## src/rtl/eoc_trigger_sequencer.sv

```systemverilog
// Trigger sequencer for the end-of-column readout.
// Expands 4-bit bunch-crossing commands into triggers and throttles them on column occupancy.
module eoc_trigger_sequencer #(
    parameter int NCOL       = 4,
    parameter int TAG_WIDTH  = 6,
    parameter int DROP_WIDTH = 12
) (
    input  logic                  Clk,
    input  logic                  ResetB,
    input  logic                  CmdValid,
    input  logic [3:0]            CmdPattern,
    input  logic [TAG_WIDTH-1:0]  CmdTag,
    output logic                  CmdReady,
    input  logic [NCOL*5-1:0]     ColReqIdBin,
    output logic                  TriggerOut,
    output logic [4:0]            TriggerIdGlobal,
    output logic                  TriggerDrop,
    output logic [DROP_WIDTH-1:0] DropCnt,
    output logic [4:0]            Occupancy,
    input  logic [4:0]            TagRdId,
    output logic [TAG_WIDTH+1:0]  TagRdData
);

    typedef enum logic {IDLE, SHIFT} state_t;

    state_t                 state, state_n;
    logic [3:0]             shreg;
    logic [1:0]             bit_idx;
    logic [TAG_WIDTH-1:0]   tag_q;
    logic                   accept;
    logic                   eval;
    logic                   hit;
    logic                   room;
    logic [TAG_WIDTH+1:0]   tag_mem [32];

    // Worst-case lag over all columns, mod-32 so the ID wrap is transparent
    always_comb begin
        logic [4:0] diff;
        Occupancy = '0;
        diff      = '0;
        for (int k = 0; k < NCOL; k++) begin
            diff = TriggerIdGlobal - ColReqIdBin[5*k +: 5];
            if (diff > Occupancy) Occupancy = diff;
        end
    end

    always_comb begin
        state_n  = state;
        CmdReady = 1'b0;
        eval     = 1'b0;
        unique case (state)
            IDLE: begin
                CmdReady = 1'b1;
                if (CmdValid) state_n = SHIFT;
            end
            SHIFT: begin
                eval = 1'b1;
                if (bit_idx == 2'd3) begin
                    CmdReady = 1'b1;
                    state_n  = CmdValid ? SHIFT : IDLE;
                end
            end
            default: state_n = IDLE;
        endcase
        accept = CmdValid && CmdReady;
        hit    = eval && shreg[3];
        room   = Occupancy < 5'd31;
    end

    always_ff @(posedge Clk or negedge ResetB) begin
        if (!ResetB) state <= IDLE;
        else         state <= state_n;
    end

    always_ff @(posedge Clk or negedge ResetB) begin
        if (!ResetB) begin
            shreg           <= '0;
            bit_idx         <= '0;
            tag_q           <= '0;
            TriggerOut      <= 1'b0;
            TriggerDrop     <= 1'b0;
            TriggerIdGlobal <= '0;
            DropCnt         <= '0;
            TagRdData       <= '0;
        end else begin
            if (accept) begin
                shreg   <= CmdPattern;
                tag_q   <= CmdTag;
                bit_idx <= '0;
            end else if (eval) begin
                shreg   <= {shreg[2:0], 1'b0};
                bit_idx <= bit_idx + 2'd1;
            end
            TriggerOut  <= hit && room;
            TriggerDrop <= hit && !room;
            if (hit && room) TriggerIdGlobal <= TriggerIdGlobal + 5'd1;
            if (hit && !room && DropCnt != {DROP_WIDTH{1'b1}})
                DropCnt <= DropCnt + DROP_WIDTH'(1);
            TagRdData <= tag_mem[TagRdId];
        end
    end

    // Tag storage has no reset; read above sees pre-write contents
    always_ff @(posedge Clk) begin
        if (hit && room) tag_mem[TriggerIdGlobal] <= {tag_q, bit_idx};
    end

endmodule

```

## config.mk

```make
export PLATFORM = asap7
export DESIGN_NAME = eoc_trigger_sequencer
export DESIGN_NICKNAME = d
export VERILOG_FILES = /design/src/rtl/eoc_trigger_sequencer.sv
export SDC_FILE = /design/constraint.sdc
export NUM_CORES = 1
export LEC_CHECK = 0
export BUFFER_PORTS_ARGS = -buffer_cell BUFx2_ASAP7_75t_R
export CORE_MARGIN = 1.2
export CORE_UTILIZATION = 60
export CORNER = TC
export DETAILED_ROUTE_END_ITERATION = 16
export PLACE_DENSITY = 0.8
export SETUP_SLACK_MARGIN = 5.0
export SLEW_MARGIN = 40
export SYNTH_ARGS = -nofsm -noshare
export SYNTH_HDL_FRONTEND = slang
export SYNTH_SLANG_ARGS = --single-unit
export TNS_END_PERCENT = 30
```

## constraint.sdc

```tcl
# times in ps, capacitances in fF
create_clock -name Clk -period 1050 [get_ports Clk]
set_clock_uncertainty 20 [all_clocks]
set_input_delay 105 -clock Clk [delete_from_list [all_inputs] [get_ports Clk]]
set_output_delay 105 -clock Clk [all_outputs]
set_load 2 [all_outputs]
```

[After elaboration in Yosys (flattened, before gate mapping)]
Memories as Yosys holds them, arrays and structs flattened. A register that Yosys moved wholly into a read port is not among the register bits.
Cells that the tools add are included.
Cells by class
  $add $sub $neg: 7
  multiply operators: 0
  divide/modulo/power cells: 0
  order comparisons: 5
  eq/ne operators: 2
  shifts and indexed selects: 0
  muxes and demuxes: 16
  bitwise operators: 1
  reductions and logical operators: 8
Operators with widths (number)
  2-to-1 mux 5 bit: 4
  subtractor 5 bit: 4
  > comparator 5 bit: 3
  adder 12 x 1 -> 12 bit (second input constant): 1
  inequality test 12 bit (second input constant): 1
  2-to-1 mux 4 bit: 2
  2-to-1 mux 1 bit: 6
  adder 5 x 1 -> 5 bit (second input constant): 1
  > comparator 5 x 1 -> 1 bit (second input constant): 1
  logical AND 1 bit: 5
  less-than comparator 5 bit (second input constant): 1
  2-to-1 mux 2 bit: 2
  one-hot mux 1 bit (2 select lines): 2
  adder 2 x 1 -> 2 bit (second input constant): 1
  equality test 2 bit (second input constant): 1
  logical NOT 1 bit: 2
  nonzero test 2 bit: 1
  NOT 1 bit: 1
Word-level totals
  register bits after elaboration: 32
  bits in latches: 0
  memory bits (writable): 256
  ROM bits: 0
  bits of input ports: 38
  output and inout port bits: 33
  word-level logic and storage cells: 48
  memories kept: 1
Memories
  tag_mem: depth 32, width 8, rd ports 1, clocked after Yosys merged registers in 1, wr ports 1, RTL line 34  | logic [TAG_WIDTH+1:0] tag_mem [32];

[Logic depth before layout (Yosys ltp)]
Gate-level depths: netlist of run 1.
  depth in word-level cells: 13
  mapped depth: 25
  gate-level depth less buffers: 22

[Worst setup path before layout of run 1]
Ideal clock, no wire load.
  path kind: register -> output
  start: reg TriggerIdGlobal[0]
  end: out Occupancy[0]
  arrival time: 654.5 ps
  required time: 925.0 ps
  path slack: 270.5 ps
  cell stages (with the launch flop): 20
  path through: DFFASRHQNx1 > BUFx3 > BUFx2 > AND2x2 > FAx1 > XOR2x1 > AND3x1 > AOI221x1 > AO221x1 > AO221x1 > AO22x2 > AO22x1 > OA211x2 > OA211x2 > AO21x1 > AO221x1 > AO21x1 > NAND2x1 > NOR2x1 > AO21x1
Between the ends
  cells in the longest elaborated chain, start to end: 9
  elaborated cells between the ends (all ways): 12
  classes of those cells: add/sub: 4; order compare: 4; mux: 4
RTL lines
  start, declared: RTL line 16  | output logic [4:0] TriggerIdGlobal,
  start signal, assigned: RTL line 96  | if (hit && room) TriggerIdGlobal <= TriggerIdGlobal + 5'd1;
  subtractor 5 bit: RTL line 42  | diff = TriggerIdGlobal - ColReqIdBin[5*k +: 5];
  > comparator 5 x 1 -> 1 bit: RTL line 43  | if (diff > Occupancy) Occupancy = diff;
  2-to-1 mux 5 bit: RTL line 43
  > comparator 5 bit: RTL line 43
  2-to-1 mux 5 bit: RTL line 43
  > comparator 5 bit: RTL line 43
  2-to-1 mux 5 bit: RTL line 43
  > comparator 5 bit: RTL line 43
  2-to-1 mux 5 bit (*): RTL line 43
  end, declared: RTL line 19  | output logic [4:0] Occupancy,
Every way passes the cells marked *; elsewhere a longest branch is shown, timed or not.

[Final worst setup path of run 1]
Same ends and word-level chain as after synthesis.

==> metrics.txt, run 1 <==
status=finished clean; first-pass GRT wire length=7.456 mm; final WL=roughly 4.8 mm; Setup CP Type=reg -> out; master of the slowest instance on the critical path=DFFASRHQNx1; area grow syn2layout=6.414%; die area=484.0 um2; DR vias=about 16000; worst path bufs/invs=5; clock root cell=BUFx4; Gate power share=45.5%; TritonCTS Sinks=approximately 300; crit-path most repeated cell=INVx1; Startpoint Class=flop; Hold WC Path Type=in -> async; clk buf depth=3; pin count of the biggest net entering global routing=123; RSZ-0062 raised after global routing=no; share of layout cells above drive strength 1=around 25%; total CTS buffers=36; initial core utilization=about 61%; synth top area cells=DFFHQNx1, AOI21x1, AND3x1; worst rel slew slack=around 46%; max-slew violations=0; Site Rows=between 70 and 80; family with the most delay on the worst path=compound AO/OA/AOI/OAI gates; period utilization=approximately nine tenths; M2 Wirelength=1.795 mm; setup ws final=about 100 ps; fmax=roughly 1100 MHz; Detailed Place HPWL=3.173 mm; Synth Instances=1787; Net count, final=around 1900; area leader, netlist=DFFHQNx1; Cell Chain, Critical Path=NAND2x1 > INVx1 > FAx1 > INVx1 > FAx1 > INVx1 > FAx1 > XNOR2x2 > XNOR2x2 > INVx1 > NAND2x1 > NAND3x1 > AO22x1 > OA211x2 > OA211x2 > AO21x1 > AO221x1 > AO21x1 > NAND2x1 > NOR2x1 > AO21x1 > BUFx2; Least-Margin Pin Slew=174.4 ps; cell area power density=7431 mW/mm2; Total Neg Setup Slack=0 ps; Core Util, Final=between 60% and 70%; M3 routed WL=around 2.3 mm; WP data required=925 ps; leakage=0.2064 uW; post-CTS setup buffer count=0; Resized cells post-CTS=0; DRC errors left=0; final antenna-violating net count=0; Core Area=about 380 um2; die width=22.00 um; WP depth=22; synth warn=1; sw power=710.6 uW; clock power share=between 15 and 20%; Place WS=around 140 ps; GPL Wtd Cong=~0.56; Max stage delay on crit path=roughly 96 ps; Antenna Cells=0; Iter 0 DRT Violations=just under 500; # H-tree levels=2; first-pass iteration count of the detailed router=4; Synth async-reset ratio=between 10 and 15%; Via density=between 8 and 9; routed wl M4=between 500 and 600 um; Die H=about 22 um; Critical Path End Type=primary output; placed cells=just under 2000; Flop pwr share=a little under two fifths; Synth top area share=32.38%; setup violators final=0; peak fanout along the critical path=11; CTS tree=done; Cell Area, Synth=between 200 and 250 um2; Max-cap violations=0; I/O pin cnt=71; CTS clk-pin slew, worst paths=between 15 and 20 ps; global route total overflow=0; routed length per placed instance=2.374 um; post-synthesis register bit count=~300; Hold Fails Final Rpt=0; count leader, synth=AND3x1; WP data arrival=slightly above 800 ps; Worst-Skew Late Latency=between 90 and 100 ps; cell depth of the worst flop-to-flop path=23; port bufs=70; Max IR drop VDD=about 4000 uV; commonest cells in the synthesized netlist=AND3x1, DFFHQNx1, AOI21x1; Final Non-Filler Cells=about 2000; switch share=38.98%; register area share after synthesis=38.96%; Unique masters post-synth=43; number of global-route vias before repair=14320; Final Critical Period=~950 ps; Pint=1112 uW; ys flop type=DFFHQNx1; Avg Synthesized Cell Area=approximately 0.13 um2; Global Route Usage Sum=a little under an eighth
[placed cells by master (no fill, tap or decap), types with 7 or more instances in the layout]
cell type    synthesis  final
AND3x1             276    276
DFFHQNx1           256    256
AOI21x1            252    252
INVx1              179    178
NAND2x1            138    138
OA211x2            122    122
BUFx2              136     85
AO21x1              77     77
OR3x1               64     64
OA21x2              44     44
DFFASRHQNx1         40     40
TIEHIx1              1     40
BUFx8                0     31
BUFx3                4     27
NAND2x2             25     25
XNOR2x2             23     23
AND2x2              22     22
NOR2x1              22     22
OR2x2               19     19
OAI21x1             18     18
BUFx4f               1     11
AND4x1               8      8
FAx1                 8      8
AO221x1              7      7
[routing by layer]
metal  global-route usage, %  vias to the layer above  share of wire (%)
M6                         0                        0                  0
M1                         -                     6163                  -
M3                     23.29                      995                 49
M5                     1.745                        0                1.7
M2                     29.34                     8878                 38
M7                         0                        -                  0
M4                     2.563                       90                 12
[state kept, by name, summed over array words and instances (netlist names)]
| register | count |
|---|---|
| DropCnt | 12 |
| TagRdData | 8 |
| TriggerDrop | 1 |
| TriggerIdGlobal | 5 |
| TriggerOut | 1 |
| bit_idx | 2 |
| shreg | 4 |
| state | 1 |
| tag_mem | 256 |
| tag_q | 6 |
[worst register-to-register path, stage delays in order, from the launching register on]
cell and delay, ps:
DFFASRHQNx1 96, NAND2x1 41, INVx1 18, FAx1 24, INVx1 21, FAx1 24, INVx1 21, FAx1 28
XNOR2x2 45, XNOR2x2 31, INVx1 15, NAND2x1 27, NAND3x1 14, AO22x1 26, OA211x2 43, OA211x2 44
AO21x1 31, AO221x1 39, AOI21x1 20, OR4x2 32, AND5x2 104, BUFx3 67, NAND2x2 34, AOI21x1 22
[final cells by class]
cell class	instances	area, um2
Clock buffer	60	9.433
Clock inverter	4	0.2916
Fill cell	1889	134.7
Inverter	181	7.975
Multi-Input combinational cell	1161	121.2
Sequential cell	296	89.81
Tap cell	144	4.199
Tie cell	40	1.750
Timing Repair Buffer	115	10.66
[kinds of logic (layout without fill, tap and decap cells)]
logic type               Yosys count  count (layout)  synth area share (%)
other                              1              40               0.01897
adder cells (fa/ha/maj)           14              14                 1.050
AND/OR/NAND/NOR                  583             583                 23.25
buffers and inverters            329             360                 8.450
AO/OA/AOI/OAI                    536             536                 26.32
flip-flops                       296             296                 38.96
XOR/XNOR                          28              28                 1.954
[power by group through the flow]
stage                     logic, uW  registers [uW]  clock network (uW)
after global routing            869             707                 306
after global placement          808             712                   0
after floorplan                 734             686                   0
after CTS                       827             699                 294
final                           830             699                 294
after detailed placement        825             711                   0
[through the flow]
step	total power (uW)	cell area (um2)	hold slack [ps]
global route	1882	245.3	0.2208
floorplan	1420	232.2	30.25
CTS	1820	243.7	2.222
global placement	1520	233.0	31.59
detailed placement	1535	233.9	32.90
finish	1823	245.3	6.940
[final timing paths]
path,from,endpoint,slack (ps)
hold / removal,ResetB,TriggerIdGlobal[1]$_DFFE_PN0P_,7
setup reg to reg,TriggerIdGlobal[0]$_DFFE_PN0P_,tag_mem[5][4]$_DFFE_PP_,145
max in group asynchronous,ResetB,DropCnt[10]$_DFFE_PN0P_,905
min in group Clk,CmdTag[0],tag_q[0]$_DFFE_PN0P_,9
hold reg to reg,tag_mem[10][1]$_DFFE_PP_,tag_mem[10][1]$_DFFE_PP_,33
setup / recovery,TriggerIdGlobal[0]$_DFFE_PN0P_,Occupancy[0],104
[repair_timing]
item                       CTS  global route
setup endpoints to repair    0             0
hold buffers                 1             5
hold endpoints to repair     1            16
Note: power is estimated with default switching activity, not from simulation.
==> inputs of run 2 (changes only) <==
CELL_PAD_IN_SITES_DETAIL_PLACEMENT = 1   (was default)
CELL_PAD_IN_SITES_GLOBAL_PLACEMENT = 2   (was default)
CORE_UTILIZATION = 38   (was 60)
PLACE_DENSITY = default   (was 0.8)
PLACE_DENSITY_LB_ADDON = 0.1   (was default)
clock period = 780 ps   (was 1050 ps; I/O delays follow)
==> run 2 against run 1 <==
  * Sequential cell count unchanged
  * Global-route usage fell by 2.3 points
  * Wire length up 27%
  * Sequential power rose by 33%
  * Register-to-register slack worse by 150 ps
  * Highest routed layer unchanged
  * Power is 45% higher
  * Clock power up 23%
  * Via count rose by 2.8%
  * Largest power group unchanged
  * Count of clock-buffer cells in the layout decreased by 36
  * First-iteration DRC count fell by 25%
  * The run now ends with negative setup slack unresolved
  * Utilization decreased by 21 points
  * Final cell count up 5.8%
==> metrics.txt, run 2 (synthesis gave the netlist of run 1 again) <==
status=complete, but fails checks; violated checks=negative setup slack; period utilization=104.7%; global route total overflow=0 (unchanged); GPL Wtd Cong=0.5544 (-0.86%); first-pass GRT wire length=8.785 mm (+18%); CTS tree=done; final antenna-violating net count=0 (unchanged); most frequent cells in the layout=AND3x1, DFFHQNx1, AOI21x1, INVx1, NAND2x1; Max-cap violations=0 (unchanged); Worst-Skew Late Latency=90 ps (-9 ps); peak fanout along the critical path=7 (-4); CP Capture Point=Occupancy[2]; clock root cell=BUFx8; leakage=0.2342 uW (+13%); Cell Chain, Critical Path=BUFx3 > AND2x4 > FAx1 > XOR2x2 > AND3x1 > AOI221x1 > AO221x1 > AO221x1 > AO22x2 > AO22x1 > OA211x2 > OA211x2 > AO21x2 > AO221x1 > AO21x2 > NAND2x2 > NOR2x1 > AO21x1 > BUFx3; fmax=around 1200 MHz; Iter 0 DRT Violations=371 (-25%); Final Non-Filler Cells=2118 (+5.8%); total CTS buffers=19 (-47%); Max stage delay on crit path=63 ps (-33 ps); Post-Layout Inst Area=257.9 um2 (+5.1%); master of the slowest instance on the critical path=DFFASRHQNx1; pin count of the biggest net entering global routing=90 (-27%); first-pass iteration count of the detailed router=5 (+1); initial core utilization=38.61% (-22 points); Global Route Usage Sum=9.440% (-2.3 points); cell area power density=10240 mW/mm2 (+38%); TritonCTS Sinks=296 (unchanged); biggest regs=tag_mem x256, DropCnt x12, TagRdData x8; Startpoint Class=flop; Least-Margin Pin Slew=197.0 ps (+22.56 ps); crit-path most repeated cell=AO221x1; routed length per placed instance=2.845 um (+20%); Setup CP Type=reg -> out; RSZ-0062 raised after global routing=yes; DR vias=16570 (+2.8%); worst rel slew slack=38.45% (-7.0 points); number of global-route vias before repair=14940 (+4.3%); area grow syn2layout=11.89%; placed cell area=238.4 um2 (+1.9%); Hold Fails Final Rpt=0 (unchanged); Core Util, Final=43.20% (-21 points); R2R setup slack=-1 ps (-146 ps); clk buf depth=3 (unchanged); Die H=27.03 um (+23%); Site Rows=90 (+25%); WP data arrival=718 ps (-103 ps); die area=730.6 um2 (+51%); final WL=6.026 mm (+27%); setup violators final=6 (+6); Detailed Place HPWL=3.844 mm (+21%); cell depth of the worst flop-to-flop path=23 (unchanged); Via density=7.824 (-2.9%); Antenna Cells=0 (unchanged); R2R Path End=tag_mem[24][0]$_DFFE_PP_; Hold WC Path Type=in -> reg; WP data required=682 ps (-243 ps); reg2reg start=TriggerIdGlobal[0]$_DFFE_PN0P_; I/O pin cnt=71 (unchanged); setup ws final=-36.31 ps (-140.3 ps); commonest non-fill, non-tap cell in the layout=AND3x1; placed cells=1998 (+3.7%); Critical Path End Type=primary output; die width=27.03 um (+23%); Biggest register=tag_mem; launch point of the critical path=TriggerIdGlobal[0]$_DFFE_PN0P_; Max IR drop VDD=3438 uV (-14%); # H-tree levels=1 (-1); Final Critical Period=slightly above 800 ps; Hold Worst Slack=5.138 ps (-1.802 ps); DRC errors left=0 (unchanged); CTS clk-pin slew, worst paths=18 ps (+2 ps); share of layout cells above drive strength 1=28.64% (+4.0 points); Total Neg Setup Slack=-133.1 ps (-133.1 ps); port bufs=70 (unchanged); max reg flops=256 (unchanged); max-slew violations=0 (unchanged); Net count, final=1972 (+5.1%); Core Area=597.1 um2 (+57%)
## run 2: critical path, delay by kind of cell (launching register included)
kind,cells,cell delay (ps)
adders and majority gates,1,22
buffers and inverters,2,47
DFF,1,63
and+or+nand+nor,4,88
AOI/OAI and AO/OA,11,355
xor gates and xnor gates,1,49
## run 2: layout make-up
type,instances,area (um2)
tie cells,40,1.750
fillers,3695,339.1
multi-input cells,1161,122.0
inverters,181,8.034
clock buffers,24,6.780
well taps,180,5.249
flip-flops and latches,296,89.81
clock inverters,9,0.9623
repair buffers,227,23.39
## run 2: worst min-delay path by stage
| stage | start | end | slack, ps | cells after the start |
|---|---|---|---|---|
| finish | CmdPattern[2] | shreg[2]$_DFFE_PN0P_ | 5 | 3 |
| global route | CmdTag[1] | tag_q[1]$_DFFE_PN0P_ | 0.9 | 3 |
| CTS | CmdPattern[2] | shreg[2]$_DFFE_PN0P_ | 0.9 | 3 |
| detailed placement | tag_mem[11][1]$_DFFE_PP_ | tag_mem[11][1]$_DFFE_PP_ | 33 | 1 |
| global placement | tag_mem[11][1]$_DFFE_PP_ | tag_mem[11][1]$_DFFE_PP_ | 31 | 1 |
| floorplan | tag_mem[11][1]$_DFFE_PP_ | tag_mem[11][1]$_DFFE_PP_ | 30 | 1 |
## run 2: power breakdown
part | total, uW | leakage [uW] | switching, uW | internal, uW
Sequential | 929 | 0.0633 | 153 | 776
Combinational | 1350 | 0.159 | 710 | 639
Clock | 362 | 0.0114 | 173 | 189
Total | 2640 | 0.234 | 1040 | 1610
## run 2: stage by stage
| stage | worst slack [ps] | power [uW] |
|---|---|---|
| 6_report | -36.31 | 2641 |
| 5_1_grt | -57.62 | 2739 |
| 4_1_cts | -45.86 | 2550 |
| 3_5_place_dp | -8.329 | 2147 |
| 3_3_place_gp | -5.861 | 2138 |
| 2_1_floorplan | 7.475 | 1912 |
## run 2: metal layers
metal  part of all wire (%)  track usage [%]  wire, um
M7                        0                0         0
M4                      4.9            1.275       293
M6                        0                0         0
M2                       44            23.69      2637
M5                      1.7            1.135       103
M3                       50            19.54      2992
## run 2: what timing repair did
action / in CTS / in global routing
endpoints found under the hold margin: 49 / 0
cloned: 0 / 11
pin swaps: 14 / 27
hold buffers: 13 / 0
gates resized for setup: 13 / 67
setup endpoints to repair: 154 / 265
setup buffers: 10 / 51
==> inputs of run 3 (changes only) <==
PLACE_DENSITY = 0.87   (was default)
PLACE_DENSITY_LB_ADDON = default   (was 0.1)
==> run 3 against run 2 <==
  * The run still ends with negative setup slack unresolved
  * Setup slack got worse by 19 ps
  * Die area unchanged
  * Wire length decreased by 5.0%
  * Largest power group unchanged
  * Critical path depth increased by 2
  * Sequential cell count unchanged
  * Design area decreased by 0.25%
  * First-iteration DRC count increased by 5.7%
==> metrics.txt, run 3 (synthesis gave the netlist of run 1 again) <==
number of global-route vias before repair=15420 (+3.2%); Min-Delay Endpoint=shreg[1]$_DFFE_PN0P_; leakage=0.2340 uW (about the same); # H-tree levels=1 (unchanged); clock root cell=BUFx8; port bufs=70 (unchanged); Startpoint Class=flop; initial core utilization=38.61% (unchanged); Via density=7.922 (+1.3%); Core Area=597.1 um2 (unchanged); Setup CP Type=reg -> out; clk buf depth=3 (unchanged); master of the slowest instance on the critical path=DFFASRHQNx1; first-pass GRT wire length=8.499 mm (-3.3%); Detailed Place HPWL=3.780 mm (-1.7%); first-pass iteration count of the detailed router=5 (unchanged); switch share=39.29% (+0.081 points); worst rel slew slack=34.87% (-3.6 points); WP data arrival=737 ps (+19 ps); max reg flops=256 (unchanged); share of layout cells above drive strength 1=27.99% (-0.65 points); clock power share=13.6% (about the same); Net count, final=1956 (-0.81%); Max stage delay on crit path=77 ps (+14 ps); Cell Chain, Critical Path=NAND2x1 > INVx1 > FAx1 > INVx1 > FAx1 > INVx1 > FAx1 > XNOR2x2 > XNOR2x2 > INVx2 > AO221x1 > AO22x1 > OA211x2 > OA211x2 > AO21x1 > AO221x1 > AO21x2 > NAND2x2 > BUFx3 > OA21x2 > BUFx6f; Critical Path End Type=primary output; Global Route Usage Sum=8.914% (-0.53 points); Biggest register=tag_mem; Final Critical Period=835.3 ps (+19.01 ps); Worst Min Path Start=CmdPattern[1]; placed cells=1999 (+0.050%); status=complete, but fails checks; GR Util M3=18.39% (-1.1 points); I/O pin cnt=71 (unchanged); CTS tree=done; hold path cells=3 (unchanged); Max-cap violations=0 (unchanged); Worst-Skew Late Latency=90 ps (about the same); most frequent cells in the layout=AND3x1, DFFHQNx1, AOI21x1, INVx1, NAND2x1; fmax=1197 MHz (-2.3%); DR vias=16650 (+0.49%); violated checks=negative setup slack; global route total overflow=0 (unchanged); period utilization=107.1% (+2.4 points); die area=730.6 um2 (unchanged); Hold WC Path Type=in -> reg; Hold Fails Final Rpt=0 (unchanged); M2 Track Usage GR=22.20% (-1.5 points); sw power=1033 uW (-0.20%); pin count of the biggest net entering global routing=120 (+33%); total CTS buffers=18 (-1); GR peak layer=M2; Pint=1597 uW (-0.54%); Post-Layout Inst Area=257.3 um2 (-0.25%); WP data required=682 ps (about the same); final WL=5.724 mm (-5.0%); biggest regs=tag_mem x256, DropCnt x12, TagRdData x8; peak fanout along the critical path=6 (-1); area grow syn2layout=11.61%; Gate power share=51.0% (about the same); Hold Worst Slack=6.247 ps (+1.109 ps); commonest non-fill, non-tap cell in the layout=AND3x1; CTS clk-pin slew, worst paths=17 ps (about the same); Final Non-Filler Cells=2102 (-0.76%); Least-Margin Pin Slew=208.4 ps (+11.48 ps); final antenna-violating net count=0 (unchanged); cell area power density=10220 mW/mm2 (-0.16%); routed length per placed instance=2.723 um (-4.3%); M4 global-route usage=1.511% (+0.24 points); TritonCTS Sinks=296 (unchanged); setup ws final=-55.33 ps (-19.01 ps); GPL Wtd Cong=0.5540 (about the same); R2R setup slack=-23 ps (-22 ps); Antenna Cells=0 (unchanged); setup violators final=236 (+230); reg2reg start=TriggerIdGlobal[0]$_DFFE_PN0P_; cell depth of the worst flop-to-flop path=22 (-4.3%); placed cell area=238.9 um2 (+0.20%); Site Rows=90 (unchanged); Flop pwr share=35.3% (about the same); max-slew violations=0 (unchanged); R2R Path End=tag_mem[16][0]$_DFFE_PP_; Total Neg Setup Slack=-2274 ps (-2141 ps); RSZ-0062 raised after global routing=yes; Max IR drop VDD=4781 uV (+39%); die width=27.03 um (unchanged); Iter 0 DRT Violations=392 (+5.7%); Die H=27.03 um (unchanged); DRC errors left=0 (unchanged)
run 3: changes by cell type in the layout (fill, tap and decap cells not counted), moves of 2 or more:
cell,before,now
BUFx3,92,66
BUFx4f,5,8
BUFx6f,33,37
INVx3,8,5
BUFx4,3,5
run 3: per-stage QoR:
stage / setup WS [ps] / utilization [%] / power, uW
CTS: -61.37 / 41.77 / 2545
global route: -85.43 / 43.09 / 2716
detailed placement: -5.655 / 40.00 / 2140
global placement: 3.265 / 39.86 / 2115
floorplan: 7.475 / - / 1912
finish: -55.33 / 43.09 / 2630
run 3: timing repair:
action | 4_1_cts | 5_1_grt
setup buffers | 8 | 33
endpoints found under the setup margin | 31 | 275
cloned | 0 | 13
hold buffers | 13 | 0
resized for setup | 31 | 50
pin swaps | 26 | 63
hold endpoints to repair | 20 | 0
run 3: power groups by stage:
stage / clock network (uW) / logic, uW / registers, uW
after floorplan: 0 / 988 / 924
after global placement: 0 / 1150 / 960
after detailed placement: 0 / 1180 / 958
after CTS: 360 / 1240 / 941
after global routing: 373 / 1400 / 941
final: 359 / 1340 / 930
run 3: layout make-up:
type,count,area [um2]
Tie cell,40,1.750
Clock buffer,26,6.969
Fill cell,3583,339.8
Inverter,181,8.004
Tap cell,180,5.249
Timing Repair Buffer,212,22.83
Multi-Input combinational cell,1161,121.9
Sequential cell,296,89.81
Clock inverter,6,0.7144
run 3: layer usage:
layer	routed length, um	vias to the layer above
M7	0	-
M6	0	0
M5	65	0
M4	441	39
M3	2845	740
M2	2371	9566
M1	-	6308
run 3: how the worst max path moves through the flow:
stage	startpoint	to
2_1_floorplan	TriggerIdGlobal[0]$_DFFE_PN0P_	tag_mem[25][0]$_DFFE_PP_
3_3_place_gp	ColReqIdBin[10]	tag_mem[17][0]$_DFFE_PP_
3_5_place_dp	ColReqIdBin[10]	tag_mem[17][0]$_DFFE_PP_
4_1_cts	TriggerIdGlobal[0]$_DFFE_PN0P_	Occupancy[3]
5_1_grt	TriggerIdGlobal[0]$_DFFE_PN0P_	Occupancy[3]
6_report	TriggerIdGlobal[0]$_DFFE_PN0P_	Occupancy[3]
run 3: worst max-delay path: cells and delay by family, from the launching register on:
kind                     cells  cell delay [ps]
buffers and inverters        6              107
AO/OA/AOI/OAI                8              265
adder cells (fa/ha/maj)      3               72
AND/OR/NAND/NOR              2               50
XOR/XNOR                     2               73
flip-flops                   1               77
